File: src/rtl/skill_pkg.sv
// Shared constants, FSM encoding and helpers for the skill scheduler slice.
package skill_pkg;

    localparam int unsigned NUM_SKILL = 3;
    localparam int unsigned CNT_W     = 8;
    localparam int unsigned PT_W      = 3;

    localparam int unsigned SKILL_J = 0;
    localparam int unsigned SKILL_K = 1;
    localparam int unsigned SKILL_L = 2;

    localparam int unsigned DUR_CYC_DEF       = 120;
    localparam int unsigned COOL_CYC_DEF      = 48;
    localparam int unsigned MAX_POINT_DEF     = 3;
    localparam int unsigned INIT_POINT_DEF    = 3;
    localparam int unsigned RECHARGE_HITS_DEF = 8;

    typedef enum logic [1:0] {
        IDLE   = 2'd0,
        ACTIVE = 2'd1,
        COOL   = 2'd2
    } skill_state_e;

    // Thermometer display of the budget, MSB first, saturating at three lamps.
    function automatic logic [2:0] point_to_led(input logic [PT_W-1:0] pt);
        logic [2:0] led;
        case (pt)
            3'd0:    led = 3'b000;
            3'd1:    led = 3'b100;
            3'd2:    led = 3'b110;
            default: led = 3'b111;
        endcase
        return led;
    endfunction

endpackage

File: src/rtl/skill_timer.sv
// Per-skill IDLE -> ACTIVE -> COOL sequencer with an 8-bit down-counter.
module skill_timer
    import skill_pkg::*;
#(
    parameter int unsigned DUR_CYC  = DUR_CYC_DEF,
    parameter int unsigned COOL_CYC = COOL_CYC_DEF
) (
    input  logic clk_22,
    input  logic rst,
    input  logic start_i,
    input  logic clear_i,
    output logic active_o,
    output logic cool_o,
    output logic idle_o
);

    localparam logic [CNT_W-1:0] DUR_LOAD  = CNT_W'(DUR_CYC - 1);
    localparam logic [CNT_W-1:0] COOL_LOAD = (COOL_CYC == 0) ? '0 : CNT_W'(COOL_CYC - 1);

    skill_state_e     state_q, state_d;
    logic [CNT_W-1:0] cnt_q, cnt_d;

    always_ff @(posedge clk_22 or posedge rst) begin
        if (rst) begin
            state_q  <= IDLE;
            cnt_q    <= '0;
            active_o <= 1'b0;
            cool_o   <= 1'b0;
            idle_o   <= 1'b1;
        end else begin
            state_q  <= state_d;
            cnt_q    <= cnt_d;
            active_o <= (state_d == ACTIVE);
            cool_o   <= (state_d == COOL);
            idle_o   <= (state_d == IDLE);
        end
    end

    // Clear wins over everything so a stage exit always lands in IDLE.
    always_comb begin
        state_d = state_q;
        cnt_d   = cnt_q;
        if (clear_i) begin
            state_d = IDLE;
            cnt_d   = '0;
        end else begin
            case (state_q)
                IDLE: begin
                    if (start_i) begin
                        state_d = ACTIVE;
                        cnt_d   = DUR_LOAD;
                    end
                end
                ACTIVE: begin
                    if (cnt_q == '0) begin
                        if (COOL_CYC == 0) begin
                            state_d = IDLE;
                            cnt_d   = '0;
                        end else begin
                            state_d = COOL;
                            cnt_d   = COOL_LOAD;
                        end
                    end else begin
                        cnt_d = cnt_q - CNT_W'(1);
                    end
                end
                COOL: begin
                    if (cnt_q == '0) begin
                        state_d = IDLE;
                    end else begin
                        cnt_d = cnt_q - CNT_W'(1);
                    end
                end
                default: begin
                    state_d = IDLE;
                    cnt_d   = '0;
                end
            endcase
        end
    end

endmodule

File: src/rtl/skill_scheduler.sv
// Skill arbiter, shared point budget and brick-hit recharge for the stage.
// Define SKILL_REQ_QUEUE_EN to hold non-granted requests until they can be served.
module skill_scheduler
    import skill_pkg::*;
#(
    parameter int unsigned DUR_CYC       = DUR_CYC_DEF,
    parameter int unsigned COOL_CYC      = COOL_CYC_DEF,
    parameter int unsigned MAX_POINT     = MAX_POINT_DEF,
    parameter int unsigned INIT_POINT    = INIT_POINT_DEF,
    parameter int unsigned RECHARGE_HITS = RECHARGE_HITS_DEF
) (
    input  logic                 clk_22,
    input  logic                 rst,
    input  logic                 en,
    input  logic [NUM_SKILL-1:0] skill_req,
    input  logic                 brick_hit,
    output logic [NUM_SKILL-1:0] skill_grant,
    output logic [NUM_SKILL-1:0] skill_active,
    output logic [NUM_SKILL-1:0] skill_cool,
    output logic [PT_W-1:0]      skill_point,
    output logic [2:0]           points_led
);

    localparam logic [PT_W-1:0]  MAX_PT   = PT_W'(MAX_POINT);
    localparam logic [PT_W-1:0]  INIT_PT  = PT_W'(INIT_POINT);
    localparam logic [CNT_W-1:0] HIT_LAST = CNT_W'(RECHARGE_HITS - 1);

    logic [NUM_SKILL-1:0] idle_w;
    logic [NUM_SKILL-1:0] req_c, elig_c, cand_c, grant_d;
    logic [CNT_W-1:0]     hit_q, hit_d;
    logic [PT_W-1:0]      point_d;
    logic                 recharge_c;

`ifdef SKILL_REQ_QUEUE_EN
    logic [NUM_SKILL-1:0] pend_q, pend_d;

    always_ff @(posedge clk_22 or posedge rst) begin
        if (rst) pend_q <= '0;
        else     pend_q <= pend_d;
    end

    assign req_c = skill_req | pend_q;
    // Anything requested but not served this cycle stays pending while in stage.
    always_comb begin
        pend_d = '0;
        if (en) pend_d = req_c & ~grant_d;
    end
`else
    assign req_c = skill_req;
`endif

    always_ff @(posedge clk_22 or posedge rst) begin
        if (rst) begin
            skill_grant <= '0;
            skill_point <= INIT_PT;
            points_led  <= point_to_led(INIT_PT);
            hit_q       <= '0;
        end else begin
            skill_grant <= grant_d;
            skill_point <= point_d;
            points_led  <= point_to_led(point_d);
            hit_q       <= hit_d;
        end
    end

    // Fixed priority J > K > L among requested, eligible skills.
    always_comb begin
        elig_c  = (en && (skill_point != '0)) ? idle_w : '0;
        cand_c  = req_c & elig_c;
        grant_d = '0;
        if (cand_c[SKILL_J])      grant_d[SKILL_J] = 1'b1;
        else if (cand_c[SKILL_K]) grant_d[SKILL_K] = 1'b1;
        else if (cand_c[SKILL_L]) grant_d[SKILL_L] = 1'b1;
    end

    // A grant and a recharge in the same cycle cancel, even at saturation.
    always_comb begin
        hit_d      = hit_q;
        recharge_c = 1'b0;
        if (brick_hit) begin
            if (hit_q == HIT_LAST) begin
                hit_d      = '0;
                recharge_c = 1'b1;
            end else begin
                hit_d = hit_q + CNT_W'(1);
            end
        end
        point_d = skill_point;
        if ((|grant_d) && recharge_c) begin
            point_d = skill_point;
        end else if (|grant_d) begin
            point_d = skill_point - PT_W'(1);
        end else if (recharge_c && (skill_point < MAX_PT)) begin
            point_d = skill_point + PT_W'(1);
        end
    end

    for (genvar i = 0; i < NUM_SKILL; i++) begin : g_timer
        skill_timer #(
            .DUR_CYC  (DUR_CYC),
            .COOL_CYC (COOL_CYC)
        ) u_timer (
            .clk_22   (clk_22),
            .rst      (rst),
            .start_i  (grant_d[i]),
            .clear_i  (~en),
            .active_o (skill_active[i]),
            .cool_o   (skill_cool[i]),
            .idle_o   (idle_w[i])
        );
    end

endmodule

File: config.mk
export PLATFORM = asap7
export DESIGN_NAME = skill_scheduler
export DESIGN_NICKNAME = d
export VERILOG_FILES = /design/src/rtl/skill_pkg.sv /design/src/rtl/skill_timer.sv /design/src/rtl/skill_scheduler.sv
export SDC_FILE = /design/constraint.sdc
export NUM_CORES = 1
export LEC_CHECK = 0
export BUFFER_PORTS_ARGS = -buffer_cell BUFx2_ASAP7_75t_R
export CAP_MARGIN = 40
export CORE_ASPECT_RATIO = 0.8
export CORE_MARGIN = 1
export CORE_UTILIZATION = 55
export CORNER = WC
export DETAILED_ROUTE_END_ITERATION = 8
export GPL_TIMING_DRIVEN = 0
export PLACE_DENSITY = 0.81
export SYNTH_ARGS = -nofsm -noshare
export SYNTH_HDL_FRONTEND = slang
export SYNTH_SLANG_ARGS = --single-unit
File: constraint.sdc
# times in ps, capacitances in fF
create_clock -name clk_22 -period 750 [get_ports clk_22]
set_input_delay 75 -clock clk_22 [delete_from_list [all_inputs] [get_ports clk_22]]
set_output_delay 75 -clock clk_22 [all_outputs]
set_load 2 [all_outputs]
==> impl_metrics.env, run 1 <==
export IMPL_final_cell_mix="DFFASRHQNx1, TIEHIx1, BUFx2"
export IMPL_top_usage_layer="M2"
export IMPL_antenna_cells=0
export IMPL_path_clk_slew_ps=70
export IMPL_rr_worst_depth=6
export IMPL_gr_usage_m2_pct=18.6
export IMPL_setup_viol=0
export IMPL_root_buffer="BUFx2"
export IMPL_use_m3_pct=16.2
export IMPL_worst_setup_path_end_kind="flop"
export IMPL_critPathArrivalTime_ps=526
export IMPL_fin_util_pct=65.2
export IMPL_power_density_nw_per_um2=5170
export IMPL_worstPathCellList="AND4x2, AND4x2, AO32x1, OR3x1, OA211x2, BUFx6f"
export IMPL_port_buffers=21
export IMPL_cts_hold_fix_buffers=0
export IMPL_final_antenna_net_count=0
export IMPL_syn_area_per_cell_um2=0.136
export IMPL_yosys_warnings=1
export IMPL_cp_max_fo=7
export IMPL_rows=29
export IMPL_hold_path_class="in -> async"
export IMPL_wl_m2_um=293
export IMPL_grtUsageTotal_pct=7.87
export IMPL_finalMaxSlewViolations=0
export IMPL_yosysUniqueCellTypes=36
export IMPL_final_hold_viol_count=0
export IMPL_dp_cells=462
export IMPL_finalSetupTns_ps=0
export IMPL_grt_pass1_wl_um=1290
export IMPL_die_y_um=10.1
export IMPL_path_buf_inv=1
export IMPL_htreeDepth=2
export IMPL_ys_seq_area_share_pct=41.9
export IMPL_routed_wl_um=750
export IMPL_coreArea_um2=79.1
export IMPL_drc=0
export IMPL_overflow=0
export IMPL_dr_pass1_iters=4
export IMPL_p_leak_uw=0.514
export IMPL_cp_depth=6
export IMPL_drive_gt1_share_pct=33.3
export IMPL_drtIter0Drc=143
export IMPL_drv_cap=0
export IMPL_routed_via_density=6.78
export IMPL_outcome="finished, final reports clean"
export IMPL_skew_ps=12.2
export IMPL_die_area_um2=123
export IMPL_fin_crit_ps=466
export IMPL_vias=3185
export IMPL_timing_fmax_ghz=2.14
export IMPL_io_pin_count=22
export IMPL_dp_hpwl_um=565
export IMPL_start_util_pct=57.3
export IMPL_clk_latency_ps=87
export IMPL_crit_family="simple AND/OR/NAND/NOR gates"
export IMPL_cts_setup_buffers=0
export IMPL_post_route_period_util_pct=62.2
export IMPL_fin_hold_ws_ps=4.52
export IMPL_ctsLongestPathBuffers=2
export IMPL_max_slew_margin_rel_pct=59.2
export IMPL_place_congestion=0.566
export IMPL_syn2layout_area_growth_pct=13.9
export IMPL_die_x_um=12.1
export IMPL_route_m4_wl_um=64
export IMPL_cp_required_ps=809
export IMPL_synth_seq_cells=50
export IMPL_fin_nets=418
export IMPL_cts_sinks=50
export IMPL_path_common_cell="AND4x2"
export IMPL_synth_area_um2=45.3
export IMPL_synthCells=333
export IMPL_slowest_stage="DFFASRHQNx1"
export IMPL_path_class="reg -> reg"
export IMPL_postCtsResizedCells=0
export IMPL_wire_per_inst_um=1.60
export IMPL_ir_worst_vdd_uv=2110
export IMPL_cts_tree="done"
export IMPL_grt_pass1_vias=2915
export IMPL_use_m4_pct=1.75
export IMPL_slowest_delay_ps=128
export IMPL_instances_no_fill=470
export IMPL_route_m3_wl_um=377
export IMPL_grt_setup_unrepaired="false"
export IMPL_worst_pin_slew_ps=131
export IMPL_cp_start_kind="flop"
export IMPL_grt_max_degree=27
export IMPL_numCtsBuffers=5
==> logic make-up (layout without fill, tap and decap cells) <==
group / Yosys count / count (layout) / synth area share (%)
fa+ha+maj: 1 / 1 / 0.290
compound gates: 77 / 77 / 18.8
buf+inv: 68 / 98 / 9.05
simple gates: 121 / 121 / 24.6
other cells: 1 / 50 / 0.0966
flops: 50 / 50 / 41.9
xor+xnor: 15 / 15 / 5.31
==> synthesized netlist by cell type <==
library cell,count,area share (%)
AND4x2,2,0.52
NOR2x1,11,2.1
XNOR2x2,10,3.5
AND4x1,14,3.2
AND2x2,25,4.8
AND5x1,2,0.52
BUFx3,1,0.19
AO221x1,2,0.64
AO21x1,26,5.0
OA211x2,12,3.1
TIEHIx1,1,0.097
AOI211x1,1,0.39
AOI221x1,1,0.45
AO222x2,1,0.39
INVx1,42,4.1
AOI22x1,2,0.64
INVx2,1,0.13
BUFx6f,5,1.6
NAND2x1,23,4.4
AO32x1,5,1.3
DFFASRHQNx1,50,42
AO33x2,2,0.64
AND3x1,23,4.4
OR3x1,8,1.5
OAI21x1,4,1.0
OR4x1,5,1.1
BUFx2,19,3.1
NAND3x1,1,0.35
XOR2x2,5,1.8
NOR3x1,1,0.35
OR2x2,6,1.2
AO211x2,1,0.52
OAI22x1,1,0.32
MAJx2,1,0.29
AOI21x1,4,1.0
OA21x2,15,3.4
==> metal layers <==
layer,vias up,part of all wire (%)
M4,21,8.5
M7,-,0
M1,1236,-
M6,0,0
M2,1773,39
M3,155,50
M5,0,2.0
==> final timing paths <==
path | from | slack, ps | endpoint
max in group asynchronous | rst | 613 | g_timer[2].u_timer.idle_o
worst max register to register | g_timer[0].u_timer.cnt_q[1] | 284 | g_timer[0].u_timer.cnt_q[6]
worst max-delay path | g_timer[0].u_timer.cnt_q[1] | 284 | g_timer[0].u_timer.cnt_q[6]
worst min register to register | g_timer[1].u_timer.cnt_q[7] | 97 | g_timer[1].u_timer.cnt_q[7]
min in group clk_22 | brick_hit | 16 | hit_q[0]
worst min-delay path | rst | 5 | skill_grant[1]
==> layout make-up <==
| cell class | count | area, µm² |
|---|---|---|
| multi-input combinational | 214 | 22.2 |
| clock buffer | 7 | 0.510 |
| tap | 58 | 1.69 |
| buffer | 25 | 2.20 |
| fill | 441 | 27.5 |
| timing repair buffer | 22 | 1.85 |
| tie | 50 | 2.19 |
| clock inverter | 1 | 0.0729 |
| inverter | 43 | 1.92 |
| sequential | 50 | 19.0 |
==> stage by stage <==
step                area, µm²  total power, µW  worst slack, ps
floorplan                47.4              222              319
global placement         50.7              238              235
detailed placement       51.0              241              289
CTS                      51.6              267              284
global route             51.6              278              274
finish                   51.6              267              284
==> flip-flops by register name, summed over array words and instances (netlist names) <==
register	count
g_timer.u_timer.cool_o	3
g_timer.u_timer.idle_o	3
g_timer.u_timer.cnt_q	24
hit_q	8
skill_point	3
points_led	3
skill_grant	3
g_timer.u_timer.state_q	3
==> report_power, final <==
part	leakage [µW]	total (µW)	switching, µW	internal (µW)
Sequential	0.108	93.9	17.6	76.2
Combinational	0.399	146	67.1	78.5
Clock	0.00766	26.6	18.7	7.86
Total	0.514	267	103	163
Note: power is estimated with default switching activity, not from simulation.
==> inputs of run 2 (changes only) <==
--- a/config.mk
+++ b/config.mk
@@ -5,6 +5,7 @@
 export SDC_FILE = /design/constraint.sdc
 export NUM_CORES = 1
 export LEC_CHECK = 0
+export ABC_AREA = 1
 export BUFFER_PORTS_ARGS = -buffer_cell BUFx2_ASAP7_75t_R
 export CAP_MARGIN = 40
 export CORE_ASPECT_RATIO = 0.8
==> constraint.sdc (replaced) <==
# times in ps, capacitances in fF
create_clock -name clk_22 -period 460 [get_ports clk_22]
set_input_delay 46 -clock clk_22 [delete_from_list [all_inputs] [get_ports clk_22]]
set_output_delay 46 -clock clk_22 [all_outputs]
set_load 2 [all_outputs]
==> impl_metrics.env, run 2 <==
export IMPL_synthCells=380
export IMPL_grt_pass1_wl_um=1380
export IMPL_synthFlopType="DFFASRHQNx1"
export IMPL_dr_pass1_iters=2
export IMPL_drc=0
export IMPL_power_density_nw_per_um2=10700
export IMPL_synthSimpleGateAreaFrac_pct=31.1
export IMPL_grt_setup_unrepaired="true"
export IMPL_die_area_um2=132
export IMPL_final_common_cell="INVx1"
export IMPL_path_clk_slew_ps=67
export IMPL_port_buffers=20
export IMPL_grt_pass1_vias=3137
export IMPL_hold_path_class="in -> reg"
export IMPL_async_flop_share_pct=100
export IMPL_yosys_top_cells_area="DFFASRHQNx1, NAND2x1, OAI21x1"
export IMPL_syn2layout_area_growth_pct=15.3
export IMPL_fin_nets=479
export IMPL_worst_pin_slew_ps=103
export IMPL_dp_hpwl_um=613
export IMPL_cp_max_fo=7
export IMPL_cp_start_kind="flop"
export IMPL_synth_top_area_share_pct=38.3
export IMPL_final_cell_mix="INVx1, NAND2x1, DFFASRHQNx1, TIEHIx1, BUFx2"
export IMPL_skew_ps=9.15
export IMPL_regToRegSetupSlack_ps=20
export IMPL_yosys_warnings=1
export IMPL_outcome="finished, final reports clean"
export IMPL_largest_reg_flops=24
export IMPL_fin_crit_ps=440
export IMPL_clk_latency_ps=84
export IMPL_die_y_um=10.5
export IMPL_drive_gt1_share_pct=23.6
export IMPL_overflow=0
export IMPL_max_slew_margin_rel_pct=68.0
export IMPL_gr_usage_m2_pct=18.4
export IMPL_setup_viol=0
export IMPL_reg_top3="g_timer.u_timer.cnt_q (24), hit_q (8)"
export IMPL_synth_most_common_cell="INVx1"
export IMPL_synth_area_um2=49.5
export IMPL_rows=31
export IMPL_io_pin_count=22
export IMPL_synth_adder_area_share_pct=0
export IMPL_synth_comb_area_leader="simple AND/OR/NAND/NOR gates"
export IMPL_ir_worst_vdd_uv=4140
export IMPL_drv_cap=0
export IMPL_drtIter0Drc=32
export IMPL_regMostFlops="g_timer.u_timer.cnt_q"
export IMPL_antenna_cells=0
export IMPL_finalMaxSlewViolations=0
export IMPL_cp_required_ps=524
export IMPL_dp_cells=513
export IMPL_yosysUniqueCellTypes=25
export IMPL_start_util_pct=56.2
export IMPL_vias=3276
export IMPL_worstPathCellList="BUFx6f, NAND2x2, OAI21x1, NOR2x2, AOI21x1, OAI21x1, INVx2, NAND2x1, NAND2x1"
export IMPL_ctsLongestPathBuffers=2
export IMPL_ys_top_cells_by_count="INVx1, NAND2x1, DFFASRHQNx1"
export IMPL_use_m3_pct=15.7
export IMPL_die_x_um=12.6
export IMPL_path_class="reg -> reg"
export IMPL_timing_fmax_ghz=2.27
export IMPL_cts_tree="done"
export IMPL_post_route_period_util_pct=95.6
export IMPL_ys_seq_area_share_pct=38.3
export IMPL_cts_sinks=50
export IMPL_grt_max_degree=20
export IMPL_htreeDepth=2
export IMPL_synth_compound_area_share_pct=17.4
export IMPL_final_antenna_net_count=0
export IMPL_use_m4_pct=2.19
export IMPL_syn_area_per_cell_um2=0.130
export IMPL_critPathArrivalTime_ps=504
export IMPL_wire_per_inst_um=1.48
export IMPL_synth_seq_cells=50
export IMPL_final_hold_viol_count=0
export IMPL_numCtsBuffers=5
export IMPL_coreArea_um2=88.1
export IMPL_grtUsageTotal_pct=7.72
export IMPL_crit_family="compound AO/OA/AOI/OAI gates"
export IMPL_p_leak_uw=0.535
export IMPL_instances_no_fill=533
export IMPL_worst_setup_path_end_kind="flop"
export IMPL_top_usage_layer="M2"
export IMPL_routed_via_density=6.15
export IMPL_yosysTopAreaCell="DFFASRHQNx1"
export IMPL_slowest_stage="DFFASRHQNx1"
export IMPL_fin_util_pct=64.8
export IMPL_routed_wl_um=787
export IMPL_place_congestion=0.523
export IMPL_synthXorXnorAreaFrac_pct=4.54
export IMPL_path_buf_inv=2
export IMPL_root_buffer="BUFx2"
export IMPL_final_fill_count=488
export IMPL_slowest_delay_ps=100
run 2: stage by stage:
stage | TNS (ps) | total power (µW) | area, µm² | hold slack [ps] | setup slack, ps
4_1_cts | 0 | 606 | 56.8 | 12.3 | 3.31
6_report | 0 | 610 | 57.1 | 16.4 | 20.3
3_5_place_dp | -291 | 553 | 55.4 | 77.3 | -39.6
3_3_place_gp | -394 | 545 | 54.9 | 91.3 | -30.5
5_1_grt | -0.221 | 637 | 57.1 | 10.1 | -0.118
2_1_floorplan | 0 | 509 | 51.6 | 65.4 | 0.643
run 2: worst min-delay path, stage by stage:
cell and delay, ps:
BUFx2 38, OAI21x1 27, NOR2x2 22
run 2: layout make-up:
cell class	count	area, µm²	share of cell area [%]
well taps	62	1.81	3.17
tie cells	50	2.19	3.83
flip-flops and latches	50	19.0	33.2
clock buffers	6	0.539	0.945
repair buffers	36	2.96	5.19
inverters	72	3.30	5.77
multi-input cells	245	26.3	46.1
plain buffers	12	1.02	1.79
run 2: cells by family after synthesis:
logic type	after synthesis
compound gates	78
xor+xnor	14
buf+inv	84
flops	50
other cells	1
simple gates	153
run 2: final timing paths:
path	cells after the start	from	end
worst max-delay path	9	skill_point[1]	g_timer[2].u_timer.cnt_q[0]
worst min-delay path	3	en	skill_grant[0]
worst max register to register	9	skill_point[1]	g_timer[2].u_timer.cnt_q[0]
worst min register to register	1	g_timer[2].u_timer.cnt_q[3]	g_timer[2].u_timer.cnt_q[3]
max in group asynchronous	6	rst	g_timer[2].u_timer.idle_o
min in group asynchronous	4	rst	g_timer[1].u_timer.cnt_q[4]
run 2: routing by layer:
metal  vias up  routed length, µm
M2        1846                336
M1        1300                  -
M6           0                  0
M3         114                384
M7           -                  0
M5           0                 10
M4          16                 54
run 2: repair_timing:
action / CTS / global route
setup buffers: 8 / 3
setup endpoints to repair: 20 / 10
resized for setup: 0 / 2
hold buffers: 3 / 0
pin swaps: 3 / 5
hold endpoints to repair: 19 / 0
run 2: power breakdown:
part,total (µW),switching (µW),leakage (µW),internal [µW]
registers,181,36.9,0.110,144
logic,385,219,0.417,166
clock network,44.4,29.9,0.00802,14.5
==> inputs of run 3 (changes only) <==
--- a/config.mk
+++ b/config.mk
@@ -15,6 +15,7 @@
 export DETAILED_ROUTE_END_ITERATION = 8
 export GPL_TIMING_DRIVEN = 0
 export PLACE_DENSITY = 0.81
+export RECOVER_POWER = 50
 export SYNTH_ARGS = -nofsm -noshare
 export SYNTH_HDL_FRONTEND = slang
 export SYNTH_SLANG_ARGS = --single-unit
==> impl_metrics.env, run 3 (synthesis results as in run 2) <==
export IMPL_port_buffers=20
export IMPL_fin_hold_ws_ps=15.9
export IMPL_htreeDepth=2
export IMPL_antenna_cells=0
export IMPL_grtUsageTotal_pct=7.72
export IMPL_regToRegSetupSlack_ps=20
export IMPL_reg_top3="g_timer.u_timer.cnt_q (24), hit_q (8)"
export IMPL_die_y_um=10.5
export IMPL_io_pin_count=22
export IMPL_drive_gt1_share_pct=23.4
export IMPL_final_common_cell="INVx1"
export IMPL_cp_required_ps=516
export IMPL_timing_fmax_ghz=2.27
export IMPL_drc=0
export IMPL_rows=31
export IMPL_syn2layout_area_growth_pct=14.6
export IMPL_dp_hpwl_um=613
export IMPL_cts_sinks=50
export IMPL_slowest_stage="DFFASRHQNx1"
export IMPL_p_clk_share_pct=7.3
export IMPL_grt_setup_unrepaired="true"
export IMPL_dr_pass1_iters=2
export IMPL_overflow=0
export IMPL_cp_start_kind="flop"
export IMPL_final_cell_mix="INVx1, NAND2x1, BUFx2, DFFASRHQNx1, TIEHIx1"
export IMPL_grt_pass1_wl_um=1380
export IMPL_drv_cap=0
export IMPL_wire_per_inst_um=1.48
export IMPL_skew_ps=9.13
export IMPL_rr_worst_depth=10
export IMPL_hold_path_class="in -> reg"
export IMPL_timing_critical_path_to="points_led[2]"
export IMPL_p_sw_uw=286
export IMPL_max_slew_margin_rel_pct=17.7
export IMPL_final_cell_area_um2=56.7
export IMPL_placed_cell_area_um2=55.4
export IMPL_grt_max_degree=20
export IMPL_path_clk_slew_ps=65
export IMPL_grt_pass1_vias=3137
export IMPL_coreArea_um2=88.1
export IMPL_worstPathCellList="BUFx6f, NAND2x2, OAI21x1, NOR2x2, INVx2, NAND2x1, NOR2x1, OAI21x1, AOI21x1, NAND2x1"
export IMPL_rr_startpoint="skill_point[1]"
export IMPL_ir_worst_vdd_uv=4150
export IMPL_p_leak_uw=0.526
export IMPL_fin_crit_ps=440
export IMPL_clk_latency_ps=85
export IMPL_start_util_pct=56.2
export IMPL_ctsLongestPathBuffers=2
export IMPL_startpoint="skill_point[1]"
export IMPL_crit_family="simple AND/OR/NAND/NOR gates"
export IMPL_final_hold_viol_count=0
export IMPL_fin_nets=479
export IMPL_routed_via_density=6.11
export IMPL_cp_depth=10
export IMPL_largest_reg_flops=24
export IMPL_finalSetupTns_ps=0
export IMPL_outcome="finished, final reports clean"
export IMPL_path_buf_inv=2
export IMPL_die_x_um=12.6
export IMPL_critPathArrivalTime_ps=497
export IMPL_drtIter0Drc=40
export IMPL_power_density_nw_per_um2=10700
export IMPL_regMostFlops="g_timer.u_timer.cnt_q"
export IMPL_worst_pin_slew_ps=263
export IMPL_vias=3255
export IMPL_comb_power_share_pct=63.1
export IMPL_setup_viol=0
export IMPL_cts_tree="done"
export IMPL_root_buffer="BUFx2"
export IMPL_post_route_period_util_pct=95.8
export IMPL_final_antenna_net_count=0
export IMPL_power_switching_share_pct=46.9
export IMPL_path_class="reg -> reg"
export IMPL_cp_max_fo=5
export IMPL_numCtsBuffers=5
export IMPL_seqPwrFrac_pct=29.6
export IMPL_r2r_end="points_led[2]"
export IMPL_slowest_delay_ps=106
export IMPL_die_area_um2=132
export IMPL_place_congestion=0.523
export IMPL_final_fill_count=495
export IMPL_worst_setup_path_end_kind="flop"
export IMPL_internal_power_uw=323
export IMPL_routed_wl_um=787
export IMPL_finalMaxSlewViolations=0
[run 3: metrics by stage]
stage	setup WS, ps	cells	power (µW)	util, %
floorplan	0.643	429	509	-
global placement	-30.5	511	545	62.3
detailed placement	-39.6	513	553	62.9
CTS	3.31	530	606	64.4
global route	-0.118	533	637	64.4
finish	19.5	533	609	64.4
[run 3: repair_timing]
action	4_1_cts	5_1_grt
pin swaps	3	5
gates resized for setup	0	2
hold buffers	3	0
setup buffers	8	3
hold endpoints to repair	19	0
setup endpoints to repair	20	10
[run 3: how the worst min path moves through the flow]
stage | start | to | slack [ps] | cells past startpoint
detailed placement | rst | g_timer[1].u_timer.cnt_q[4] | 77 | 2
CTS | en | g_timer[2].u_timer.cnt_q[3] | 12 | 3
global placement | g_timer[2].u_timer.cnt_q[3] | g_timer[2].u_timer.cnt_q[3] | 91 | 1
floorplan | brick_hit | hit_q[0] | 65 | 1
finish | en | g_timer[2].u_timer.cnt_q[3] | 16 | 3
global route | en | g_timer[2].u_timer.cnt_q[3] | 10 | 3
[run 3: final cells by class]
class | count | area, µm² | area share [%]
plain buffers | 12 | 1.02 | 1.80
clock buffers | 6 | 0.539 | 0.951
flip-flops and latches | 50 | 19.0 | 33.4
tie cells | 50 | 2.19 | 3.86
repair buffers | 36 | 2.64 | 4.65
well taps | 62 | 1.81 | 3.19
multi-input cells | 245 | 26.3 | 46.4
inverters | 72 | 3.27 | 5.76
[run 3: worst reg2reg max path: cells and delay by family, from the launching register on]
kind / cells / stage delay, ps
simple gates: 5 / 156
flops: 1 / 106
compound gates: 3 / 84
buf+inv: 2 / 66
[run 3: power groups by stage]
stage          clock network, µW  logic (µW)  registers, µW
3_3_place_gp                   0         360            185
6_report                    44.5         384            181
5_1_grt                     48.0         404            184
2_1_floorplan                  0         328            182
3_5_place_dp                   0         367            186
4_1_cts                     45.3         379            181
[run 3: routing by layer]
layer,global-route usage (%),routed length (µm),vias up
M1,-,-,1300
M2,18.4,336,1819
M3,15.7,381,120
M4,2.19,57,16
M5,1.26,11,0
M6,0,0,0
M7,0,0,-
